===== config.mk =====
export PLATFORM = asap7
export DESIGN_NAME = addsub_serial
export DESIGN_NICKNAME = d
export VERILOG_FILES = /design/src/rtl/addsub_serial.sv
export SDC_FILE = /design/constraint.sdc
export NUM_CORES = 1
export LEC_CHECK = 0
export ABC_AREA = 1
export BUFFER_PORTS_ARGS = -buffer_cell BUFx4_ASAP7_75t_R
export CAP_MARGIN = 25
export CORE_UTILIZATION = 29
export CORNER = TC
export DETAILED_ROUTE_END_ITERATION = 10
export RECOVER_POWER = 100
export SKIP_LAST_GASP = 1
export SYNTH_ARGS = -nofsm -noshare
export SYNTH_HDL_FRONTEND = slang
export SYNTH_SLANG_ARGS = --single-unit

===== constraint.sdc =====
# times in ps, capacitances in fF
create_clock -name clk -period 610 [get_ports clk]
set_input_delay 122 -clock clk [delete_from_list [all_inputs] [get_ports clk]]
set_output_delay 122 -clock clk [all_outputs]
set_load 2 [all_outputs]

===== src/rtl/addsub_serial.sv =====
// addsub_serial -- digit-serial two's-complement adder/subtractor.
//
// Operands arrive over a valid/ready handshake and are processed SLICE bits
// per clock, LSB slice first. The result is returned with carry, signed
// overflow, zero and negative flags over a second valid/ready handshake.
//
// Optional feature (compile-time macro):
//   ADDSUB_SATURATE_EN  - clamp the result on signed overflow instead of
//                         wrapping modulo 2^WIDTH. Undefined by default.
//
// Parameters:
//   WIDTH - operand/result width; must be a multiple of SLICE.
//   SLICE - bits processed per clock, 1 <= SLICE <= WIDTH.

module addsub_serial #(
    parameter int WIDTH = 16,
    parameter int SLICE = 4
) (
    input  logic             clk,
    input  logic             rst_n,

    input  logic             in_valid,
    output logic             in_ready,
    input  logic [WIDTH-1:0] a,
    input  logic [WIDTH-1:0] b,
    input  logic             sub,

    output logic             out_valid,
    input  logic             out_ready,
    output logic [WIDTH-1:0] result,
    output logic             carry,
    output logic             overflow,
    output logic             zero,
    output logic             negative
);

    // ------------------------------------------------------------------
    // Derived constants
    // ------------------------------------------------------------------
    localparam int N     = WIDTH / SLICE;
    localparam int CNT_W = (N > 1) ? $clog2(N) : 1;
    localparam int IDX_W = (WIDTH > 1) ? $clog2(WIDTH) : 1;

    localparam logic [CNT_W-1:0] LAST_CNT = CNT_W'(N - 1);

    // Saturation bounds (most positive / most negative WIDTH-bit values).
    localparam logic [WIDTH-1:0] SAT_POS = {1'b0, {(WIDTH-1){1'b1}}};
    localparam logic [WIDTH-1:0] SAT_NEG = {1'b1, {(WIDTH-1){1'b0}}};

    // ------------------------------------------------------------------
    // FSM state
    // ------------------------------------------------------------------
    typedef enum logic [1:0] {
        IDLE = 2'd0,
        RUN  = 2'd1,
        DONE = 2'd2
    } state_t;

    state_t state_q, state_d;

    // in_ready is registered so that it reads 0 during reset and rises on
    // the first clock edge after rst_n is released.
    logic ready_q, ready_d;

    // Handshake / sequencing strobes decoded by the FSM.
    logic accept;
    logic last_slice;

    // ------------------------------------------------------------------
    // Datapath state
    // ------------------------------------------------------------------
    logic [WIDTH-1:0] a_q, a_d;
    logic [WIDTH-1:0] b_q, b_d;
    logic             sub_q, sub_d;
    logic [CNT_W-1:0] cnt_q, cnt_d;
    logic             c_q, c_d;          // running inter-slice carry

    logic [WIDTH-1:0] res_q, res_d;
    logic             carry_q, carry_d;
    logic             ovf_q, ovf_d;
    logic             zero_q, zero_d;
    logic             neg_q, neg_d;

    // ------------------------------------------------------------------
    // Slice arithmetic signals
    // ------------------------------------------------------------------
    logic [IDX_W-1:0] idx;               // bit offset of the current slice
    logic [SLICE-1:0] a_sl;
    logic [SLICE-1:0] bx_sl;             // b slice, inverted for subtraction
    logic [SLICE:0]   slice_sum;
    logic             c_out;
    logic             c_into_msb;
    logic             ovf_now;
    logic [WIDTH-1:0] res_wrapped;       // result register with slice merged
    logic [WIDTH-1:0] res_final;         // wrapped or clamped final value

    // ------------------------------------------------------------------
    // FSM next-state and handshake decode
    // ------------------------------------------------------------------
    // NOTE: every signal driven here gets a default first so no path
    // leaves it unassigned, which would otherwise infer a latch.
    always_comb begin
        state_d    = state_q;
        accept     = 1'b0;
        last_slice = 1'b0;

        unique case (state_q)
            IDLE: begin
                if (in_valid && ready_q) begin
                    accept  = 1'b1;
                    state_d = RUN;
                end
            end
            RUN: begin
                if (cnt_q == LAST_CNT) begin
                    last_slice = 1'b1;
                    state_d    = DONE;
                end
            end
            DONE: begin
                if (out_ready) begin
                    state_d = IDLE;
                end
            end
            default: begin
                state_d = IDLE;
            end
        endcase

        ready_d = (state_d == IDLE);
    end

    // FSM state register and registered in_ready.
    // NOTE: sequential state is written with non-blocking assignments so
    // every register samples its pre-edge inputs, independent of order.
    always_ff @(posedge clk or negedge rst_n) begin
        if (!rst_n) begin
            state_q <= IDLE;
            ready_q <= 1'b0;
        end else begin
            state_q <= state_d;
            ready_q <= ready_d;
        end
    end

    // ------------------------------------------------------------------
    // One slice of the add/subtract, plus the final-value selection.
    // ------------------------------------------------------------------
    // Compute the current slice sum, carry into/out of the MSB and the
    // final (optionally clamped) result.
    always_comb begin
        idx   = IDX_W'(int'(cnt_q) * SLICE);
        a_sl  = a_q[idx +: SLICE];
        bx_sl = b_q[idx +: SLICE] ^ {SLICE{sub_q}};

        slice_sum = {1'b0, a_sl} + {1'b0, bx_sl} + (SLICE + 1)'(c_q);
        c_out     = slice_sum[SLICE];

        // Sum bit = a ^ b ^ cin, so the carry into the slice MSB is
        // recovered without a separate narrower adder (works for SLICE=1).
        c_into_msb = a_sl[SLICE-1] ^ bx_sl[SLICE-1] ^ slice_sum[SLICE-1];
        ovf_now    = c_into_msb ^ c_out;

        res_wrapped                = res_q;
        res_wrapped[idx +: SLICE]  = slice_sum[SLICE-1:0];

        res_final = res_wrapped;
`ifdef ADDSUB_SATURATE_EN
        // A wrapped MSB of 1 on overflow means the true result was
        // positive (and vice versa), so clamp towards that sign.
        if (ovf_now) begin
            res_final = res_wrapped[WIDTH-1] ? SAT_POS : SAT_NEG;
        end
`endif
    end

    // ------------------------------------------------------------------
    // Datapath next-state
    // ------------------------------------------------------------------
    // Load operands on accept, step one slice per RUN cycle, and capture
    // the flags together with the final slice.
    always_comb begin
        a_d     = a_q;
        b_d     = b_q;
        sub_d   = sub_q;
        cnt_d   = cnt_q;
        c_d     = c_q;
        res_d   = res_q;
        carry_d = carry_q;
        ovf_d   = ovf_q;
        zero_d  = zero_q;
        neg_d   = neg_q;

        if (accept) begin
            a_d   = a;
            b_d   = b;
            sub_d = sub;
            c_d   = sub;          // +1 of the two's-complement negation
            cnt_d = '0;
        end else if (state_q == RUN) begin
            c_d = c_out;
            if (last_slice) begin
                res_d   = res_final;
                carry_d = c_out;
                ovf_d   = ovf_now;
                zero_d  = (res_final == '0);
                neg_d   = res_final[WIDTH-1];
            end else begin
                res_d = res_wrapped;
                cnt_d = cnt_q + CNT_W'(1);
            end
        end
    end

    // Datapath registers.
    // NOTE: operand and result registers are reset as well, because the
    // result and flags are visible outputs that must read 0 under reset.
    always_ff @(posedge clk or negedge rst_n) begin
        if (!rst_n) begin
            a_q     <= '0;
            b_q     <= '0;
            sub_q   <= 1'b0;
            cnt_q   <= '0;
            c_q     <= 1'b0;
            res_q   <= '0;
            carry_q <= 1'b0;
            ovf_q   <= 1'b0;
            zero_q  <= 1'b0;
            neg_q   <= 1'b0;
        end else begin
            a_q     <= a_d;
            b_q     <= b_d;
            sub_q   <= sub_d;
            cnt_q   <= cnt_d;
            c_q     <= c_d;
            res_q   <= res_d;
            carry_q <= carry_d;
            ovf_q   <= ovf_d;
            zero_q  <= zero_d;
            neg_q   <= neg_d;
        end
    end

    // ------------------------------------------------------------------
    // Outputs
    // ------------------------------------------------------------------
    assign in_ready  = ready_q;
    assign out_valid = (state_q == DONE);
    assign result    = res_q;
    assign carry     = carry_q;
    assign overflow  = ovf_q;
    assign zero      = zero_q;
    assign negative  = neg_q;

endmodule

==> results.sh, run 1 <==
export IMPL_core_um2=163
export IMPL_netlist_area_um2=48.5
export IMPL_clk_latency_ps=62
export IMPL_critPathKind="register to register"
export IMPL_fin_util_pct=37.0
export IMPL_drc=0
export IMPL_dp_final_hpwl_um=764
export IMPL_postCtsSetupBuffers=1
export IMPL_wirelength_um=1010
export IMPL_worstSetupEndpointType="register"
export IMPL_crit_path_max_incr_delay_ps=94
export IMPL_cts_max_path_buffers=2
export IMPL_max_freq_mhz=1710
export IMPL_cts_made_buffers=9
export IMPL_critPathArrivalTime_ps=631
export IMPL_nets=504
export IMPL_rsz0062_at_grt="no"
export IMPL_die_x_um=14.9
export IMPL_maxSlewHeadroom_pct=17.0
export IMPL_synth_cell_types=35
export IMPL_required_ps=654
export IMPL_r2r_end="zero$_DFFE_PN0P_"
export IMPL_synth_area_top_cells="DFFASRHQNx1 46%, NOR2x1 12%, AO21x1 10%"
export IMPL_worstSetupStartpointType="register"
export IMPL_hold_ws_ps=57.4
export IMPL_cts_hold_buf=0
export IMPL_gp_congestion=0.571
export IMPL_synth_seq_cells=59
export IMPL_drv_cap=0
export IMPL_r2r_slack_ps=24
export IMPL_tns_ps=0
export IMPL_synth_seq_area_share_pct=46.1
export IMPL_initialDrtViolationCount=69
export IMPL_firstDrtPassIters=3
export IMPL_slowest_stage="DFFASRHQNx1"
export IMPL_crit_path_max_fanout=9
export IMPL_rows=47
export IMPL_syn2layout_area_growth_pct=24.4
export IMPL_min_period_over_period_pct=96.1
export IMPL_io_buffers=58
export IMPL_grt_ovfl_total=0
export IMPL_vias_per_cell=5.94
export IMPL_path_clk_slew_ps=20
export IMPL_grt_max_degree=60
export IMPL_track_usage_pct=5.84
export IMPL_yosys_area_top_type_share_pct=46.1
export IMPL_critPathCapture="zero$_DFFE_PN0P_"
export IMPL_worstMarginPinSlew_ps=265
export IMPL_die_area_um2=223
export IMPL_hold_viol_final=0
export IMPL_fillers=841
export IMPL_fin_crit_ps=586
export IMPL_cts_tree="done"
export IMPL_n_antenna_cell=0
export IMPL_num_io_pins=59
export IMPL_cts_resized=0
export IMPL_rr_startpoint="cnt_q[1]$_DFFE_PN0P_"
export IMPL_wire_per_inst_um=1.79
export IMPL_path_cells="NOR2x2 > INVx5 > OAI22x1 > AO221x1 > XOR2x2 > FAx1 > NAND2x1 > OAI21x1 > AOI21x1 > INVx3 > FAx1 > BUFx2 > INVx1 > AO21x1 > AND4x1 > NAND3x1 > AOI21x1 > NAND2x1 > OAI21x1"
export IMPL_ant_nets=0
export IMPL_fin_skew_ps=3.70
export IMPL_synth_largest_area_cell="DFFASRHQNx1"
export IMPL_critPathLaunch="cnt_q[1]$_DFFE_PN0P_"
export IMPL_yosysWarnings=1
export IMPL_grt_pass1_wl_um=1630
export IMPL_worstRegToRegCells=19
export IMPL_avgSynthCellArea_um2=0.141
export IMPL_cts_root_buf="BUFx4"
export IMPL_first_global_vias=3240
export IMPL_slew_violations=0
export IMPL_setup_viol=0
export IMPL_clock_sinks=59
export IMPL_h_tree_depth=3
export IMPL_initial_core_util_pct=29.7
export IMPL_holdCritPathClass="register to register"
export IMPL_via_count=3338
export IMPL_status="finished clean"
export IMPL_dieHeight_um=14.9
export IMPL_netlist_instances=344
export IMPL_drive_above_1_share_pct=23.9
sequential cells by signal, indices dropped and copies added (netlist names):
register and count:
overflow 1, carry 1, zero 1, cnt_q 2, result 16, b_q 16
a_q 16, state_q 2, sub_q 1, c_q 1, in_ready 1, negative 1
synth_stat cells:
cell and n:
XOR2x2 3, INVx1 49, AOI21x1 14, NAND2x1 13, NAND2x2 5, AO21x1 56, FAx1 3, AND3x1 2
AOI22x1 3, OAI21x1 7, NOR2x2 1, TIEHIx1 1, BUFx6f 1, AND4x1 3, OA21x2 5, OR2x2 1
OA221x2 1, NAND3x1 2, AO32x1 1, BUFx2 10, AO221x1 4, INVx8 1, BUFx12f 2, OA22x2 2
INVx6 1, OR3x1 2, INVx3 1, NOR3x1 3, NOR2x1 68, INVx2 2, AND2x2 10, BUFx3 1
OAI22x1 6, INVx5 1, DFFASRHQNx1 59
metal layers:
layer	global-route usage [%]	wire, um
M7	0	0
M6	0	0
M5	1.84	30
M4	2.74	76
M3	10.9	475
M2	13.2	425
metrics by stage:
step	instances	area, um2	worst slack [ps]
2_1_floorplan	402	51.0	38.8
3_3_place_gp	546	58.8	-5.90
3_5_place_dp	546	58.8	-16.5
4_1_cts	562	60.5	26.8
5_1_grt	562	60.3	3.53
6_report	562	60.3	23.5
layout by cell type, fill, tap and decap left out, drive strengths merged:
cell type,netlist,layout
OR3,2,2
AOI21,14,14
INV,55,56
OA221,1,1
DFFASRHQN,59,59
AOI22,3,3
OAI21,7,7
BUF,14,79
AO221,4,4
OR2,1,1
NAND2,18,18
OA21,5,5
AO21,56,56
AND2,10,10
NOR3,3,3
OA22,2,2
FA,3,3
AND3,2,2
TIEHI,1,59
AND4,3,3
OAI22,6,6
NAND3,2,2
NOR2,69,69
XOR2,3,3
AO32,1,1
logic make-up after synthesis:
| family | count (synthesis) | synth area share [%] |
|---|---|---|
| XOR/XNOR | 3 | 0.993 |
| AND/OR/NAND/NOR | 110 | 21.4 |
| AO/OA/AOI/OAI | 99 | 21.5 |
| other | 1 | 0.0903 |
| flip-flops | 59 | 46.1 |
| buffers and inverters | 69 | 8.63 |
| adder cells (fa/ha/maj) | 3 | 1.26 |
cell type report:
cell class / instances / area, um2 / area share [%]
inverters: 55 / 2.70 / 4.47
clock inverters: 1 / 0.0729 / 0.121
repair buffers: 65 / 6.47 / 10.7
clock buffers: 14 / 1.62 / 2.68
flip-flops and latches: 59 / 22.4 / 37.1
multi-input cells: 215 / 21.8 / 36.1
tie cells: 59 / 2.58 / 4.28
well taps: 94 / 2.74 / 4.55
how the worst min path moves through the flow:
stage                            from                      to  slack, ps  cells past startpoint
2_1_floorplan  result[13]$_DFFE_PN0P_  result[13]$_DFFE_PN0P_         56                      1
3_3_place_gp   result[13]$_DFFE_PN0P_  result[13]$_DFFE_PN0P_         58                      1
3_5_place_dp   result[13]$_DFFE_PN0P_  result[13]$_DFFE_PN0P_         59                      1
4_1_cts        result[13]$_DFFE_PN0P_  result[13]$_DFFE_PN0P_         58                      1
5_1_grt        result[13]$_DFFE_PN0P_  result[13]$_DFFE_PN0P_         59                      1
6_report       result[13]$_DFFE_PN0P_  result[13]$_DFFE_PN0P_         57                      1
worst max-delay path: cells and delay by family (launching register included):
kind | cells | cell delay, ps
DFF | 1 | 94
AOI/OAI and AO/OA | 7 | 138
xor gates and xnor gates | 1 | 36
adders and majority gates | 2 | 85
buffers and inverters | 4 | 84
and+or+nand+nor | 5 | 127
Power of run 1 is not shown: default switching activity piles up to over one toggle a cycle in this logic, so the estimate is an artifact.
==> run 2: changes to the inputs <==
--- a/config.mk
+++ b/config.mk
@@ -8,9 +8,10 @@
 export ABC_AREA = 1
 export BUFFER_PORTS_ARGS = -buffer_cell BUFx4_ASAP7_75t_R
 export CAP_MARGIN = 25
-export CORE_UTILIZATION = 29
+export CORE_UTILIZATION = 48
 export CORNER = TC
 export DETAILED_ROUTE_END_ITERATION = 10
+export PLACE_DENSITY = 0.71
 export RECOVER_POWER = 100
 export SKIP_LAST_GASP = 1
 export SYNTH_ARGS = -nofsm -noshare
==> constraint.sdc (replaced) <==
# times in ps, capacitances in fF
create_clock -name clk -period 715 [get_ports clk]
set_input_delay 143 -clock clk [delete_from_list [all_inputs] [get_ports clk]]
set_output_delay 143 -clock clk [all_outputs]
set_load 2 [all_outputs]
==> results.sh, run 2 (synthesis gave the netlist of run 1 again) <==
export IMPL_cts_hold_buf=0
export IMPL_seq_area_um2=22.4
export IMPL_worstRegToRegCells=18
export IMPL_dp_cells=521
export IMPL_drc=0
export IMPL_stdcell_count=537
export IMPL_vias_per_cell=6.03
export IMPL_clk_latency_ps=62
export IMPL_ant_nets=0
export IMPL_track_usage_pct=7.91
export IMPL_initialDrtViolationCount=105
export IMPL_grt_ovfl_total=0
export IMPL_multi_input_area_um2=21.8
export IMPL_die_x_um=12.0
export IMPL_cts_root_buf="BUFx2"
export IMPL_dieHeight_um=12.0
export IMPL_layout_commonest_cell="NOR2x1"
export IMPL_mostFrequentLayoutCells="68 x NOR2x1, 59 x DFFASRHQNx1, 59 x TIEHIx1, 57 x BUFx4, 56 x AO21x1"
export IMPL_cts_tree="done"
export IMPL_cts_max_path_buffers=2
export IMPL_path_clk_slew_ps=32
export IMPL_worstSetupStartpointType="register"
export IMPL_initial_core_util_pct=49.9
export IMPL_via_count=3238
export IMPL_nets=500
export IMPL_cts_resized=0
export IMPL_worstMarginPinSlew_ps=256
export IMPL_maxSlewHeadroom_pct=20.0
export IMPL_crit_path_max_fanout=9
export IMPL_fin_util_pct=60.9
export IMPL_critPathLaunch="cnt_q[1]$_DFFE_PN0P_"
export IMPL_drive_above_1_share_pct=23.4
export IMPL_min_period_over_period_pct=93.9
export IMPL_wirelength_um=880
export IMPL_drv_cap=0
export IMPL_firstDrtPassIters=4
export IMPL_required_ps=758
export IMPL_cts_made_buffers=9
export IMPL_worstSetupEndpointType="register"
export IMPL_rr_startpoint="cnt_q[1]$_DFFE_PN0P_"
export IMPL_status="finished clean"
export IMPL_critPathCapture="zero$_DFFE_PN0P_"
export IMPL_io_buffers=58
export IMPL_finalWorstSetupSlack_ps=43.3
export IMPL_gp_congestion=0.571
export IMPL_die_area_um2=145
export IMPL_n_antenna_cell=0
export IMPL_dp_final_hpwl_um=682
export IMPL_hold_viol_final=0
export IMPL_holdCritPathClass="register to register"
export IMPL_slew_violations=0
export IMPL_clock_sinks=59
export IMPL_postCtsSetupBuffers=0
export IMPL_grt_max_degree=60
export IMPL_max_freq_mhz=1490
export IMPL_tns_ps=0
export IMPL_rows=36
export IMPL_rsz0062_at_grt="no"
export IMPL_setup_viol=0
export IMPL_r2r_slack_ps=43
export IMPL_fillers=556
export IMPL_critPathKind="register to register"
export IMPL_num_io_pins=59
export IMPL_pre_cts_ws_ps=52.1
export IMPL_fin_crit_ps=672
export IMPL_r2r_end="zero$_DFFE_PN0P_"
export IMPL_h_tree_depth=3
export IMPL_grt_pass1_wl_um=1490
export IMPL_fin_skew_ps=6.05
export IMPL_critPathArrivalTime_ps=715
export IMPL_core_um2=97.1
export IMPL_syn2layout_area_growth_pct=22.1
export IMPL_first_global_vias=3121
export IMPL_wire_per_inst_um=1.64
==> run 2: worst min-delay path by stage <==
stage | start | end | slack (ps) | depth (start not counted)
after floorplan | result[13]$_DFFE_PN0P_ | result[13]$_DFFE_PN0P_ | 56 | 1
after global placement | result[13]$_DFFE_PN0P_ | result[13]$_DFFE_PN0P_ | 58 | 1
after detailed placement | result[13]$_DFFE_PN0P_ | result[13]$_DFFE_PN0P_ | 59 | 1
after CTS | result[13]$_DFFE_PN0P_ | result[13]$_DFFE_PN0P_ | 57 | 1
after global routing | result[13]$_DFFE_PN0P_ | result[13]$_DFFE_PN0P_ | 59 | 1
final | result[13]$_DFFE_PN0P_ | result[13]$_DFFE_PN0P_ | 56 | 1
==> run 2: cell type report <==
class	count	share of cell area, %
clock buffer	13	2.17
clock inverter	3	0.394
inverter	55	4.56
multi-input combinational	215	36.8
sequential	59	37.8
tap	72	3.55
tie	59	4.36
timing repair buffer	61	10.4
==> run 2: routing by layer <==
| metal | track usage, % | wire length [um] | vias to the layer above |
|---|---|---|---|
| M7 | 0 | 0 | - |
| M6 | 0 | 0 | 0 |
| M5 | 2.55 | 31 | 0 |
| M4 | 3.07 | 87 | 34 |
| M3 | 14.3 | 409 | 176 |
| M2 | 19.2 | 352 | 1758 |
| M1 | - | - | 1270 |
==> run 2: stage by stage <==
step	hold WS, ps	cell area, um2
2_1_floorplan	56.0	51.0
3_3_place_gp	57.9	57.9
3_5_place_dp	58.8	57.9
4_1_cts	56.9	59.4
5_1_grt	58.9	59.2
6_report	56.2	59.2
==> run 2: worst max-delay path, stage by stage (launching register included) <==
cell and delay [ps]:
DFFASRHQNx1 121, NOR2x2 48, INVx5 25, OAI22x1 16, AO221x1 35, XOR2x2 36, FAx1 29, NAND2x1 27
OAI21x1 15, AOI21x1 23, INVx3 14, FAx1 105, INVx1 39, AO21x1 26, AND4x1 34, NAND3x1 14
AOI21x1 15, NAND2x1 12, OAI21x1 13
Power of run 2 is left out for the same reason.
